--- src/rtl/poly_horner_pipe.sv ---
// Horner-rule polynomial pipeline: one multiply-add stage per degree, valid/ready on both ends.
// Define POLY_HORNER_SAT_EN to clamp each stage instead of wrapping and to report out_sat.
module poly_horner_pipe #(
   parameter int DATA_W = 8,
   parameter int OUT_W  = 16,
   parameter int DEGREE = 3
) (
   input  logic                            clk,
   input  logic                            rst_n,
   input  logic                            in_valid,
   output logic                            in_ready,
   input  logic [DATA_W-1:0]               x_in,
   output logic                            out_valid,
   input  logic                            out_ready,
   output logic [OUT_W-1:0]                result_out,
   input  logic                            coef_wr,
   input  logic [$clog2(DEGREE+1)-1:0]     coef_idx,
   input  logic [DATA_W-1:0]               coef_data,
   output logic                            busy,
   output logic                            coef_err,
   output logic                            out_sat
);

   localparam int FW = OUT_W + DATA_W;

   logic [DATA_W-1:0] coef_q [DEGREE+1];
   logic [DATA_W-1:0] coef_d [DEGREE+1];
   logic [OUT_W-1:0]  acc_q  [DEGREE];
   logic [OUT_W-1:0]  acc_d  [DEGREE];
   logic [DATA_W-1:0] x_q    [DEGREE];
   logic [DATA_W-1:0] x_d    [DEGREE];
   logic [DEGREE-1:0] vld_q, vld_d;
   logic [DEGREE-1:0] sat_q, sat_d;
   logic              coef_err_q, coef_err_d;
   logic              advance, idx_bad, coef_ok;
   logic [OUT_W:0]    red;

   // Returns {saturated, reduced value}.
   function automatic logic [OUT_W:0] reduce(input logic [FW-1:0] f);
`ifdef POLY_HORNER_SAT_EN
      if (|f[FW-1:OUT_W]) return {1'b1, {OUT_W{1'b1}}};
`endif
      return {1'b0, f[OUT_W-1:0]};
   endfunction

   assign advance    = !vld_q[DEGREE-1] || out_ready;
   assign in_ready   = advance && !coef_wr;
   assign busy       = |vld_q;
   assign out_valid  = vld_q[DEGREE-1];
   assign result_out = acc_q[DEGREE-1];
   assign out_sat    = sat_q[DEGREE-1];
   assign coef_err   = coef_err_q;

   always_comb begin
      idx_bad    = int'(coef_idx) > DEGREE;
      coef_ok    = coef_wr && !busy && !idx_bad;
      coef_err_d = coef_wr && (busy || idx_bad);
      coef_d     = coef_q;
      for (int k = 0; k <= DEGREE; k++) begin
         if (coef_ok && int'(coef_idx) == k) coef_d[k] = coef_data;
      end
      vld_d = vld_q;
      acc_d = acc_q;
      x_d   = x_q;
      sat_d = sat_q;
      red   = '0;
      if (advance) begin
         red = reduce(FW'(coef_q[DEGREE]) * FW'(x_in)
                      + FW'(coef_q[DEGREE-1]));
         vld_d[0] = in_valid && in_ready;
         x_d[0]   = x_in;
         acc_d[0] = red[OUT_W-1:0];
         sat_d[0] = red[OUT_W];
         for (int k = 1; k < DEGREE; k++) begin
            red = reduce(FW'(acc_q[k-1]) * FW'(x_q[k-1])
                         + FW'(coef_q[DEGREE-1-k]));
            vld_d[k] = vld_q[k-1];
            x_d[k]   = x_q[k-1];
            acc_d[k] = red[OUT_W-1:0];
            sat_d[k] = sat_q[k-1] | red[OUT_W];
         end
      end
   end

   always_ff @(posedge clk or negedge rst_n) begin
      if (!rst_n) begin
         coef_q     <= '{default: '0};
         acc_q      <= '{default: '0};
         x_q        <= '{default: '0};
         vld_q      <= '0;
         sat_q      <= '0;
         coef_err_q <= 1'b0;
      end else begin
         coef_q     <= coef_d;
         acc_q      <= acc_d;
         x_q        <= x_d;
         vld_q      <= vld_d;
         sat_q      <= sat_d;
         coef_err_q <= coef_err_d;
      end
   end

endmodule

--- config.mk ---
export PLATFORM = ihp-sg13g2
export DESIGN_NAME = poly_horner_pipe
export DESIGN_NICKNAME = d
export VERILOG_FILES = /design/src/rtl/poly_horner_pipe.sv
export SDC_FILE = /design/constraint.sdc
export NUM_CORES = 1
export LEC_CHECK = 0
export ABC_CLOCK_PERIOD_IN_PS = 5600
export BUFFER_PORTS_ARGS = -buffer_cell sg13g2_buf_2
export CORE_MARGIN = 25
export CORE_UTILIZATION = 65
export DETAILED_ROUTE_END_ITERATION = 12
export GPL_TIMING_DRIVEN = 0
export PLACE_DENSITY = 0.83
export SETUP_SLACK_MARGIN = 0.4
export SLEW_MARGIN = 5
export SYNTH_ARGS = -nofsm -noshare
export SYNTH_HDL_FRONTEND = slang
export SYNTH_SLANG_ARGS = --single-unit
export TNS_END_PERCENT = 100
--- constraint.sdc ---
create_clock -name clk -period 5.6 [get_ports clk]
set_input_delay 1.12 -clock clk [delete_from_list [all_inputs] [get_ports clk]]
set_output_delay 1.12 -clock clk [all_outputs]
set_load 0.05 [all_outputs]
Yosys cells after proc, flatten, opt, wreduce, memory -nomap -nowiden:

Index checks and enable logic that the tools add are counted.

* bits of input ports: 23
* register bits: 100
* memories: 0
* output and inout port bits: 21
* ROM bits: 0
* logic and storage cells: 34
* bits in writable memories: 0
* bits in latches: 0

* equality and inequality tests: 3
* div/mod/pow operators: 0
* $mul: 3
* bitwise logic cells: 0
* mux-type cells: 0
* magnitude comparators: 0
* shift operators: 0
* reduce and logical (&&, ||, !) cells: 14
* $add $sub $neg: 3

Operators with widths (number)
* $add 16x8->16: 3
* $mul 16x8->16: 2
* $mul 8x8->16: 1
* $logic_and 1x1->1: 8
* $eq 2x2->1 const B: 2
* $logic_not 1->1: 3
* $reduce_or 3->1: 1
* $eq 2x1->1 const B: 1
* $logic_not 2->1: 1
* $logic_or 1x1->1: 1

Longest topological paths before layout:

Gate-level depths: netlist (run 1).

* word-level depth: 4
* gate-level depth with buffers: 25
* depth with buffers taken out: 19

Worst setup path after synthesis (run 1):

OpenSTA, ideal clock, no wires.

* path type: input-to-reg
* from: input port x_in[1]
* to: register acc_q[46] in the netlist's numbering
* path buffers: 6
* arrival time: 3.487 ns
* stages: 24
* setup slack: 1.990 ns
* required time: 5.477 ns
* setup time: 0.123 ns
* cell sequence: buf_2 buf_4 buf_2 nand3_1 o21ai_1 buf_1 and4_1 buf_2 or2_1 a22oi_1 a21o_1 nor3_1 nand2_1 a221oi_1 a221oi_1 a21oi_2 nor2_1 or3_1 buf_2 o21ai_1 and2_1 o21ai_1 xnor2_1 a21oi_1

* cells in the longest elaborated chain, start to end: 2

RTL lines
* from (decl): line 12 `input logic [DATA_W-1:0] x_in,`
* $mul 8x8->16: line 68 `red = reduce(FW'(coef_q[DEGREE]) * FW'(x_in)`
* $add 16x8->16: line 69 `+ FW'(coef_q[DEGREE-1]));`
* to (signal assigned): line 88 `acc_q <= '{default: '0};`
* to (signal assigned): line 95 `acc_q <= acc_d;`
* to (decl): line 28 `logic [OUT_W-1:0] acc_q [DEGREE];`

Every way passes these cells.
A chain may end at the register's enable or synchronous reset.

Final worst setup path (run 1):

* from: input port x_in[1]
* to: register acc_q[45] in the netlist's numbering

The elaborated chain is that of the path after synthesis.

==> impl_metrics.py, run 1 <==
metrics = {
    "clock_tree": {
        "clkSlewWorstSetupHoldPaths_ns": 0.03,
        "postCtsSetupRepairBufs": 0,
        "htree_levels": 4,
        "cts-hold-fix-buffers": 0,
        "insertion_delay_ns": 0.31,
        "cts-root-buf": "buf_8",
        "cts_buffers": 17,
        "cts.sinks": 100,
        "ctsLongestPathBuffers": 2,
        "cts_resized": 0,
        "cts_tree": "done",
    },
    "job": {
        "drv_cap": 0,
    },
    "setup_path": {
        "crit_type": "in2reg",
        "path_buf_inv": 8,
        "slowest_stage": "nor3_1",
        "arrival_ns": 4.26,
        "path_max_fanout": 8,
        "setup.worst_path.end_class": "flop",
        "crit_required_ns": 5.76,
        "crit_family": "simple AND/OR/NAND/NOR gates",
        "critPathMaxStageDelay_ns": 0.20,
        "cp_common_cell": "buf_2",
        "crit_path_start_kind": "input pin",
    },
    "global_route": {
        "grt_pass1_wl_um": 95800,
        "grt_pass1_vias": 14800,
        "busiest_layer": "Metal2",
        "grt_use_metal4": 0.0190,
        "grt_max_degree": 17,
        "grt_usage": 0.122,
        "metal3_usage": 0.159,
        "grt.metal2_usage": 0.333,
        "grt_overflow": 0,
        "grt_antenna_before_repair": 0,
    },
    "sta": {
        "setup_slack_ns": 1.50,
        "drv_fanout": 1,
        "hold_viol": 0,
        "skew_ns": 0.0154,
        "period_minus_slack_ns": 4.10,
        "setup_tns_ns": 0,
        "final.period_utilization": 0.732,
        "max_slew_margin": 0.862,
        "setup_viol": 0,
        "rsz0062_at_grt": "no",
        "slew_violations": 0,
        "worstMarginPinSlew_ns": 0.347,
        "fmax_ghz": 0.244,
    },
    "floorplanning": {
        "start_util": 0.662,
        "die_h_um": 257,
        "die_w_um": 257,
        "rows": 54,
        "die_area_um2": 66100,
        "fp.coreArea_um2": 42100,
        "tapCellCount": 0,
        "pin_count": 44,
    },
    "logic_synthesis": {
        "synth_nets": 2370,
        "synth_cell_types": 41,
        "synth-seq-cells": 100,
        "syn_area_um2": 27900,
        "yosysTopAreaCell": "dfrbpq_1",
        "synth_warnings": 1,
        "ys_seq_area_frac": 0.176,
        "synth_area_leaders": "dfrbpq_1 18%, xnor2_1 17%, nand2_1 10%",
        "yosys.area.top_type_share": 0.176,
        "syn_inst": 2347,
        "syn_avg_cell_area_um2": 11.9,
    },
    "route": {
        "drtIter0Drc": 1255,
        "vias_per_cell": 6.44,
        "drtPass1Iterations": 7,
        "avgRoutedWirePerCell_um": 24.4,
        "ant_nets": 0,
        "finalWirelength_um": 61600,
        "drcViolationCount": 0,
        "num_vias": 16300,
    },
    "hold_path": {
        "worst_hold_path_type": "reg2reg",
    },
    "finish": {
        "final_common_cell": "nand2_1",
        "multi_input_area_um2": 19900,
        "fin_cells": 2528,
        "mostFrequentLayoutCells": "402 x nand2_1, 318 x xnor2_1, 279 x buf_1, 254 x o21ai_1, 159 x nor2_1",
        "nFillCells": 2125,
        "area_delta_synth_final_pct": 7.11,
        "antennaDiodeCount": 0,
        "layout-drive-gt1-share": 0.0736,
        "final-seq-area_um2": 4900,
        "layout.nets": 2541,
    },
    "placement": {
        "dp_slack_ns": 1.30,
        "dp_cells": 2499,
        "gp_congestion": 0.498,
        "dp_hpwl_um": 51100,
        "io_buffers": 35,
    },
    "status": {
        "violations": "max-fanout violations",
        "status": "finished, violations left",
    },
}
## layout make-up
cell class | instances | share of cell area
multi-input cells | 1916 | 0.665
flip-flops and latches | 100 | 0.164
plain buffers | 260 | 0.0914
repair buffers | 152 | 0.0391
clock buffers | 17 | 0.0251
inverters | 70 | 0.0129
clock inverters | 12 | 0.00219
tie cells | 1 | 0.000243
## logic make-up after synthesis
family / Yosys count / share of synthesized area
AO/OA/AOI/OAI: 513 / 0.183
XOR/XNOR: 420 / 0.219
buffers and inverters: 330 / 0.112
flip-flops: 100 / 0.176
multiplexers: 59 / 0.0385
other: 1 / 0.000260
AND/OR/NAND/NOR: 924 / 0.272
## final timing paths
path	start	end	slack (ns)	cells past startpoint
hold reg to reg	result_out[6]$_DFFE_PN0P_	result_out[6]$_DFFE_PN0P_	0.28	2
setup / recovery	x_in[1]	acc_q[45]$_DFFE_PN0P_	1.50	26
max in group asynchronous	rst_n	coef_q[25]$_DFFE_PN0P_	3.23	6
hold / removal	result_out[6]$_DFFE_PN0P_	result_out[6]$_DFFE_PN0P_	0.28	2
min in group asynchronous	rst_n	result_out[9]$_DFFE_PN0P_	1.27	2
setup reg to reg	x_q[8]$_DFFE_PN0P_	result_out[13]$_DFFE_PN0P_	1.71	26
## stage by stage
stage               hold WS [ns]  utilization  cell area (µm²)
floorplan                  0.260            -            27900
global placement           0.271        0.669            28200
detailed placement         0.276        0.690            29100
CTS                        0.286        0.709            29900
global route               0.304        0.709            29900
finish                     0.280        0.709            29900
## state kept, by name (all words and copies together), names as in the netlist
signal      flops
coef_err        1
vld_q           3
x_q            16
result_out     16
acc_q          32
coef_q         32
## worst register-to-register path, delay by kind of cell, from the launching register on
| kind | cells | stage delay (ns) |
|---|---|---|
| buffers and inverters | 7 | 0.92 |
| XOR/XNOR | 4 | 0.60 |
| AO/OA/AOI/OAI | 10 | 1.39 |
| AND/OR/NAND/NOR | 5 | 0.63 |
| flip-flops | 1 | 0.21 |
## cell usage after synthesis
cell type and instances:
a21o_1 40, a21o_2 2, a21oi_1 128, a21oi_2 7
a221oi_1 32, a22oi_1 50, and2_1 82, and3_1 5
and4_1 3, buf_1 162, buf_16 8, buf_2 46
buf_4 29, buf_8 15, dfrbpq_1 100, inv_1 68
inv_2 2, mux2_1 58, mux2_2 1, nand2_1 402
nand2_2 10, nand2b_1 39, nand2b_2 1, nand3_1 47
nand3b_1 9, nand4_1 24, nor2_1 159, nor2_2 5
nor2b_1 33, nor3_1 30, nor3_2 4, nor4_1 1
nor4_2 1, o21ai_1 254, or2_1 60, or2_2 2
or3_1 6, or3_2 1, tielo 1, xnor2_1 318
xor2_1 102
## layer usage
layer / up-vias / routed length (µm)
Metal1: 8079 / -
Metal2: 7249 / 31700
Metal3: 941 / 22500
Metal4: 11 / 7310
Metal5: - / 67
Power of run 1 is left out: the tool's default activity adds up to more than one toggle a clock period on the data nets, which glitch-free logic cannot reach.
==> run 2, diff against run 1 <==
Settings changed: ABC_AREA set to 1, ABC_CLOCK_PERIOD_IN_PS 5600 to 3360, CORE_UTILIZATION 65 to 59, PLACE_DENSITY 0.83 to 0.8.
Clock period 5.6 ns to 3.36 ns, I/O delays scaled along.
==> run 2 against run 1 <==
Net effect:
- the flow still finishes with violations (max-fanout violations)
- critical endpoint is now acc_q[46]$_DFFE_PN0P_
- sequential cell count stayed put
- hold slack better by 0.018 ns
- via count is 21% lower
- highest routed layer unchanged
- synthesized area is 17% lower
- clock-buffer cell count stayed put
==> impl_metrics.py, run 2 <==
metrics = {
    "sta": {
        "setup_tns_ns": 0,
        "slew_violations": 0,
        "fin_hold_ws_ns": 0.298,
        "setup_viol": 0,
        "worstMarginPinSlew_ns": 0.345,
        "rsz0062_at_grt": "yes",
        "max_slew_margin": 0.862,
        "fmax_ghz": 0.346,
        "period_minus_slack_ns": 2.89,
        "drv_fanout": 1,
        "hold_viol": 0,
        "skew_ns": 0.0163,
        "final.period_utilization": 0.861,
    },
    "clock_tree": {
        "htree_levels": 4,
        "ctsLongestPathBuffers": 2,
        "cts_tree": "done",
        "cts.sinks": 100,
        "cts-root-buf": "buf_8",
        "insertion_delay_ns": 0.31,
        "cts_buffers": 17,
        "clkSlewWorstSetupHoldPaths_ns": 0.03,
    },
    "logic_synthesis": {
        "ys_seq_area_frac": 0.211,
        "synth_area_leaders": "dfrbpq_1 21%, xnor2_1 15%, nand2_1 12%",
        "synth-seq-cells": 100,
        "syn_area_um2": 23200,
        "syn_inst": 1936,
        "synth_most_common_cell": "nand2_1",
        "yosysTopAreaCell": "dfrbpq_1",
        "yosys.area.top_type_share": 0.211,
        "syn_avg_cell_area_um2": 12.0,
        "synth_cell_types": 34,
        "synth_nets": 1959,
        "synth_warnings": 1,
        "ys.flop_type": "dfrbpq_1",
        "synth_commonest_cells": "395 x nand2_1, 241 x xnor2_1, 184 x nor2_1, 170 x xor2_1, 162 x inv_1",
    },
    "finish": {
        "final_common_cell": "nand2_1",
        "reg_top3": "acc_q x32, coef_q x32",
        "area_delta_synth_final_pct": 14.6,
        "layout.nets": 2196,
        "mostFrequentLayoutCells": "361 x nand2_1, 241 x xnor2_1, 180 x buf_1, 176 x nor2_1, 173 x inv_1",
        "layout-drive-gt1-share": 0.142,
        "nFillCells": 1937,
        "antennaDiodeCount": 0,
    },
    "setup_path": {
        "path_max_fanout": 7,
        "reg2reg_to": "result_out[14]$_DFFE_PN0P_",
        "crit_family": "simple AND/OR/NAND/NOR gates",
        "regToRegSetupSlack_ns": 0.55,
        "cp_common_cell": "nand2_2",
        "critPathMaxStageDelay_ns": 0.16,
        "arrival_ns": 3.07,
        "reg2regPathDepth": 27,
        "timing.rr.start": "x_q[15]$_DFFE_PN0P_",
        "setup.worst_path.end_class": "flop",
        "critPathLaunch": "x_in[4]",
        "crit_cells": 30,
        "path_buf_inv": 4,
        "crit_type": "in2reg",
        "critPathCapture": "acc_q[46]$_DFFE_PN0P_",
        "crit_required_ns": 3.54,
        "slowest_stage": "xnor2_1",
        "crit_path_start_kind": "input pin",
    },
    "job": {
        "drv_cap": 0,
    },
    "status": {
        "status": "finished, violations left",
        "violations": "max-fanout violations",
    },
    "route": {
        "drtIter0Drc": 893,
        "vias_per_cell": 5.89,
        "num_vias": 12800,
        "ant_nets": 0,
        "drcViolationCount": 0,
        "drtPass1Iterations": 5,
        "avgRoutedWirePerCell_um": 22.2,
        "finalWirelength_um": 48500,
    },
    "global_route": {
        "grt_antenna_before_repair": 0,
        "grt_overflow": 0,
        "grt_pass1_wl_um": 71100,
        "grt_pass1_vias": 11300,
        "grt_usage": 0.0962,
        "grt_max_degree": 17,
    },
    "floorplanning": {
        "die_area_um2": 61700,
        "rows": 52,
        "die_h_um": 248,
        "die_w_um": 248,
        "start_util": 0.597,
        "fp.coreArea_um2": 38900,
        "pin_count": 44,
        "tapCellCount": 0,
    },
    "hold_path": {
        "worst_hold_path_type": "reg2reg",
    },
    "placement": {
        "dp_hpwl_um": 37700,
        "gp_congestion": 0.476,
        "io_buffers": 34,
    },
}
==> run 2: changes by cell type after synthesis, sizes merged, moves of 44 or more <==
cell	before	now
o21ai	254	88
buf	260	113
inv	70	165
xnor2	318	241
xor2	102	170
and2	82	18
or2	62	7
mux2	59	14
nand2	412	456
==> run 2: cell families (layout without fill, tap and decap cells) <==
family                 count (synthesis)  after routing  share of synthesized area
AND/OR/NAND/NOR                      840            840                      0.290
multiplexers                          14             14                     0.0111
XOR/XNOR                             411            411                      0.257
flip-flops                           100            100                      0.211
AO/OA/AOI/OAI                        292            292                      0.122
buffers and inverters                278            525                      0.109
other                                  1              1                   0.000313
==> run 2: how the worst min path moves through the flow <==
stage	slack (ns)	cells after the start	to	startpoint
after floorplan	0.27	2	coef_q[16]$_DFFE_PN0P_	coef_q[16]$_DFFE_PN0P_
after global placement	0.28	2	coef_q[16]$_DFFE_PN0P_	coef_q[16]$_DFFE_PN0P_
after detailed placement	0.28	1	vld_q[2]$_DFFE_PN0P_	vld_q[1]$_DFFE_PN0P_
after CTS	0.29	1	vld_q[2]$_DFFE_PN0P_	vld_q[1]$_DFFE_PN0P_
after global routing	0.31	2	coef_q[16]$_DFFE_PN0P_	coef_q[16]$_DFFE_PN0P_
final	0.30	2	coef_q[16]$_DFFE_PN0P_	coef_q[16]$_DFFE_PN0P_
==> run 2: cell type report <==
class | instances | area (µm²) | area share
clock inverter | 12 | 65.3 | 0.00246
clock buffer | 17 | 749 | 0.0282
tie | 1 | 7.26 | 0.000273
inverter | 165 | 909 | 0.0342
multi-input combinational | 1557 | 16000 | 0.601
buffer | 113 | 1710 | 0.0643
timing repair buffer | 218 | 2260 | 0.0848
sequential | 100 | 4910 | 0.185
==> run 2: timing repair <==
action | in CTS | in global routing
hold buffers | 0 | 0
resized for setup | 10 | 164
setup endpoints to repair | 6 | 13
pin swaps | 0 | 131
setup buffers | 0 | 100
==> run 2: stage by stage <==
stage / area, µm² / setup slack, ns / std cells / util
finish: 26600 / 0.466 / 2183 / 0.684
global route: 26600 / 0.262 / 2183 / 0.684
CTS: 24900 / 0.426 / 2083 / 0.642
detailed placement: 24100 / 0.0608 / 2054 / 0.620
global placement: 23500 / 0.330 / 1970 / 0.605
floorplan: 23200 / 0.502 / 1936 / -
==> run 2: layer usage <==
metal   track usage  up-vias  routed length [µm]
Metal5            0        -                  66
Metal1            -     6547                   -
Metal2        0.259     5703               26600
Metal4      0.00540       10                4220
Metal3        0.135      589               17700
==> run 2: worst min-delay path: cells and delay by family (launching register included) <==
kind / cells / cell delay (ns)
flip-flops: 1 / 0.18
AND/OR/NAND/NOR: 1 / 0.04
AO/OA/AOI/OAI: 1 / 0.04
Power of run 2 is left out for the same reason.
==> run 3, diff against run 2 <==
Settings changed: CELL_PAD_IN_SITES_DETAIL_PLACEMENT set to 1, CELL_PAD_IN_SITES_GLOBAL_PLACEMENT set to 2, CORE_UTILIZATION 59 to 36, PLACE_DENSITY 0.8 to not set, PLACE_DENSITY_LB_ADDON set to 0.1, TNS_END_PERCENT 100 to 5.
==> run 3 against run 2 <==
Net effect:
- the flow still finishes with violations (max-fanout violations)
- maximum frequency fell by 1.6%
- hold slack worse by 0.0065 ns
- clock skew barely moved
- final cell count increased by 1.8%
==> impl_metrics.py, run 3 (synthesized netlist as in run 2, its figures left out) <==
metrics = {
    "status": {
        "status": "finished, violations left",
        "violations": "max-fanout violations",
    },
    "sta": {
        "skew_ns": 0.0163,
        "worstMarginPinSlew_ns": 0.416,
        "fmax_ghz": 0.340,
        "rsz0062_at_grt": "yes",
        "slew_violations": 0,
        "final.period_utilization": 0.875,
        "hold_viol": 0,
        "setup_slack_ns": 0.419,
        "setup_viol": 0,
        "max_slew_margin": 0.834,
        "period_minus_slack_ns": 2.94,
        "drv_fanout": 1,
    },
    "route": {
        "wl_metal4_um": 1710,
        "drtIter0Drc": 532,
        "highest_layer": "Metal4",
        "drcViolationCount": 0,
        "wl_metal3_um": 21200,
        "num_vias": 12300,
        "finalWirelength_um": 57500,
        "metal2_length_um": 34500,
        "drtPass1Iterations": 4,
        "vias_per_cell": 5.52,
        "avgRoutedWirePerCell_um": 25.9,
        "ant_nets": 0,
    },
    "setup_path": {
        "setup.worst_path.end_class": "flop",
        "arrival_ns": 3.14,
        "crit_type": "reg2reg",
        "reg2reg_to": "result_out[8]$_DFFE_PN0P_",
        "reg2regPathDepth": 35,
        "critPathMaxStageDelay_ns": 0.19,
        "cp_common_cell": "buf_1",
        "slowest_stage": "dfrbpq_1",
        "regToRegSetupSlack_ns": 0.42,
        "crit_required_ns": 3.56,
        "crit_path_start_kind": "flop",
        "timing.rr.start": "acc_q[21]$_DFFE_PN0P_",
        "path_max_fanout": 8,
    },
    "placement": {
        "gp_congestion": 0.449,
        "dp_slack_ns": -0.0919,
        "dp_hpwl_um": 47300,
        "placed_cell_area_um2": 24100,
        "io_buffers": 34,
    },
    "clock_tree": {
        "cts_buffers": 17,
        "cts-hold-fix-buffers": 0,
        "htree_levels": 4,
        "insertion_delay_ns": 0.32,
        "cts.sinks": 100,
        "cts-root-buf": "buf_8",
        "ctsLongestPathBuffers": 2,
        "clkSlewWorstSetupHoldPaths_ns": 0.03,
        "cts_tree": "done",
    },
    "global_route": {
        "grt_pass1_vias": 12200,
        "grt_max_degree": 17,
        "grt_overflow": 0,
        "grt_antenna_before_repair": 0,
        "grt_usage": 0.0789,
        "grt_pass1_wl_um": 84700,
    },
    "floorplanning": {
        "die_w_um": 304,
        "fp.coreArea_um2": 63100,
        "die_area_um2": 92300,
        "pin_count": 44,
        "die_h_um": 304,
        "start_util": 0.368,
        "rows": 66,
        "tapCellCount": 0,
    },
    "hold_path": {
        "worst_hold_path_type": "reg2reg",
        "hp-start": "coef_q[22]$_DFFE_PN0P_",
        "holdPathEnd": "coef_q[22]$_DFFE_PN0P_",
        "holdPathStages": 2,
    },
    "finish": {
        "layout-drive-gt1-share": 0.139,
        "final_area_um2": 26900,
        "nFillCells": 4787,
        "area_delta_synth_final_pct": 15.8,
        "antennaDiodeCount": 0,
        "layout.nets": 2236,
        "final_util": 0.426,
        "final_common_cell": "nand2_1",
        "reg_top3": "acc_q x32, coef_q x32",
        "mostFrequentLayoutCells": "363 x nand2_1, 241 x xnor2_1, 212 x buf_1, 176 x nor2_1, 173 x inv_1",
    },
    "job": {
        "drv_cap": 0,
    },
}
## run 3: stage by stage
step                      hold slack, ns  std cells  setup TNS, ns
final                              0.291       2223              0
after global routing               0.312       2223              0
after CTS                          0.294       2091              0
after detailed placement           0.285       2054         -0.153
after global placement             0.279       1970              0
after floorplan                    0.268       1936              0
## run 3: worst max-delay path, delay by kind of cell, from the launching register on
kind | cells | cell delay (ns)
AOI/OAI and AO/OA | 2 | 0.10
xor gates and xnor gates | 3 | 0.33
buffers and inverters | 21 | 1.46
DFF | 1 | 0.19
and+or+nand+nor | 9 | 0.70
## run 3: cell type report
cell class / instances / area [µm²] / share of cell area
Clock buffer: 17 / 749 / 0.0279
Timing Repair Buffer: 258 / 2610 / 0.0970
Buffer: 113 / 1680 / 0.0625
Sequential cell: 100 / 4900 / 0.182
Tie cell: 1 / 7.26 / 0.000270
Clock inverter: 12 / 65.3 / 0.00243
Multi-Input combinational cell: 1557 / 16000 / 0.594
Inverter: 165 / 909 / 0.0338
## run 3: what timing repair did
item,in CTS,in global routing
setup buffers,8,132
pin swaps,3,120
gates resized for setup,25,145
endpoints found under the setup margin,9,13
cloned,0,0
## run 3: worst max-delay path by stage
stage / start / end / slack (ns) / cells past startpoint
5_1_grt: x_q[9]$_DFFE_PN0P_ / result_out[8]$_DFFE_PN0P_ / 0.19 / 30
3_5_place_dp: x_in[0] / acc_q[46]$_DFFE_PN0P_ / -0.09 / 27
2_1_floorplan: x_in[0] / acc_q[46]$_DFFE_PN0P_ / 0.50 / 29
4_1_cts: x_q[16]$_DFFE_PN0P_ / acc_q[31]$_DFFE_PN0P_ / 0.39 / 22
6_report: acc_q[21]$_DFFE_PN0P_ / result_out[8]$_DFFE_PN0P_ / 0.42 / 35
3_3_place_gp: x_in[0] / acc_q[46]$_DFFE_PN0P_ / 0.21 / 26
## run 3: per-layer routing
metal	vias to the layer above	track usage
Metal5	-	0
Metal2	5513	0.213
Metal3	133	0.109
Metal4	0	0.00398
Metal1	6633	-
Power of run 3 is left out for the same reason.
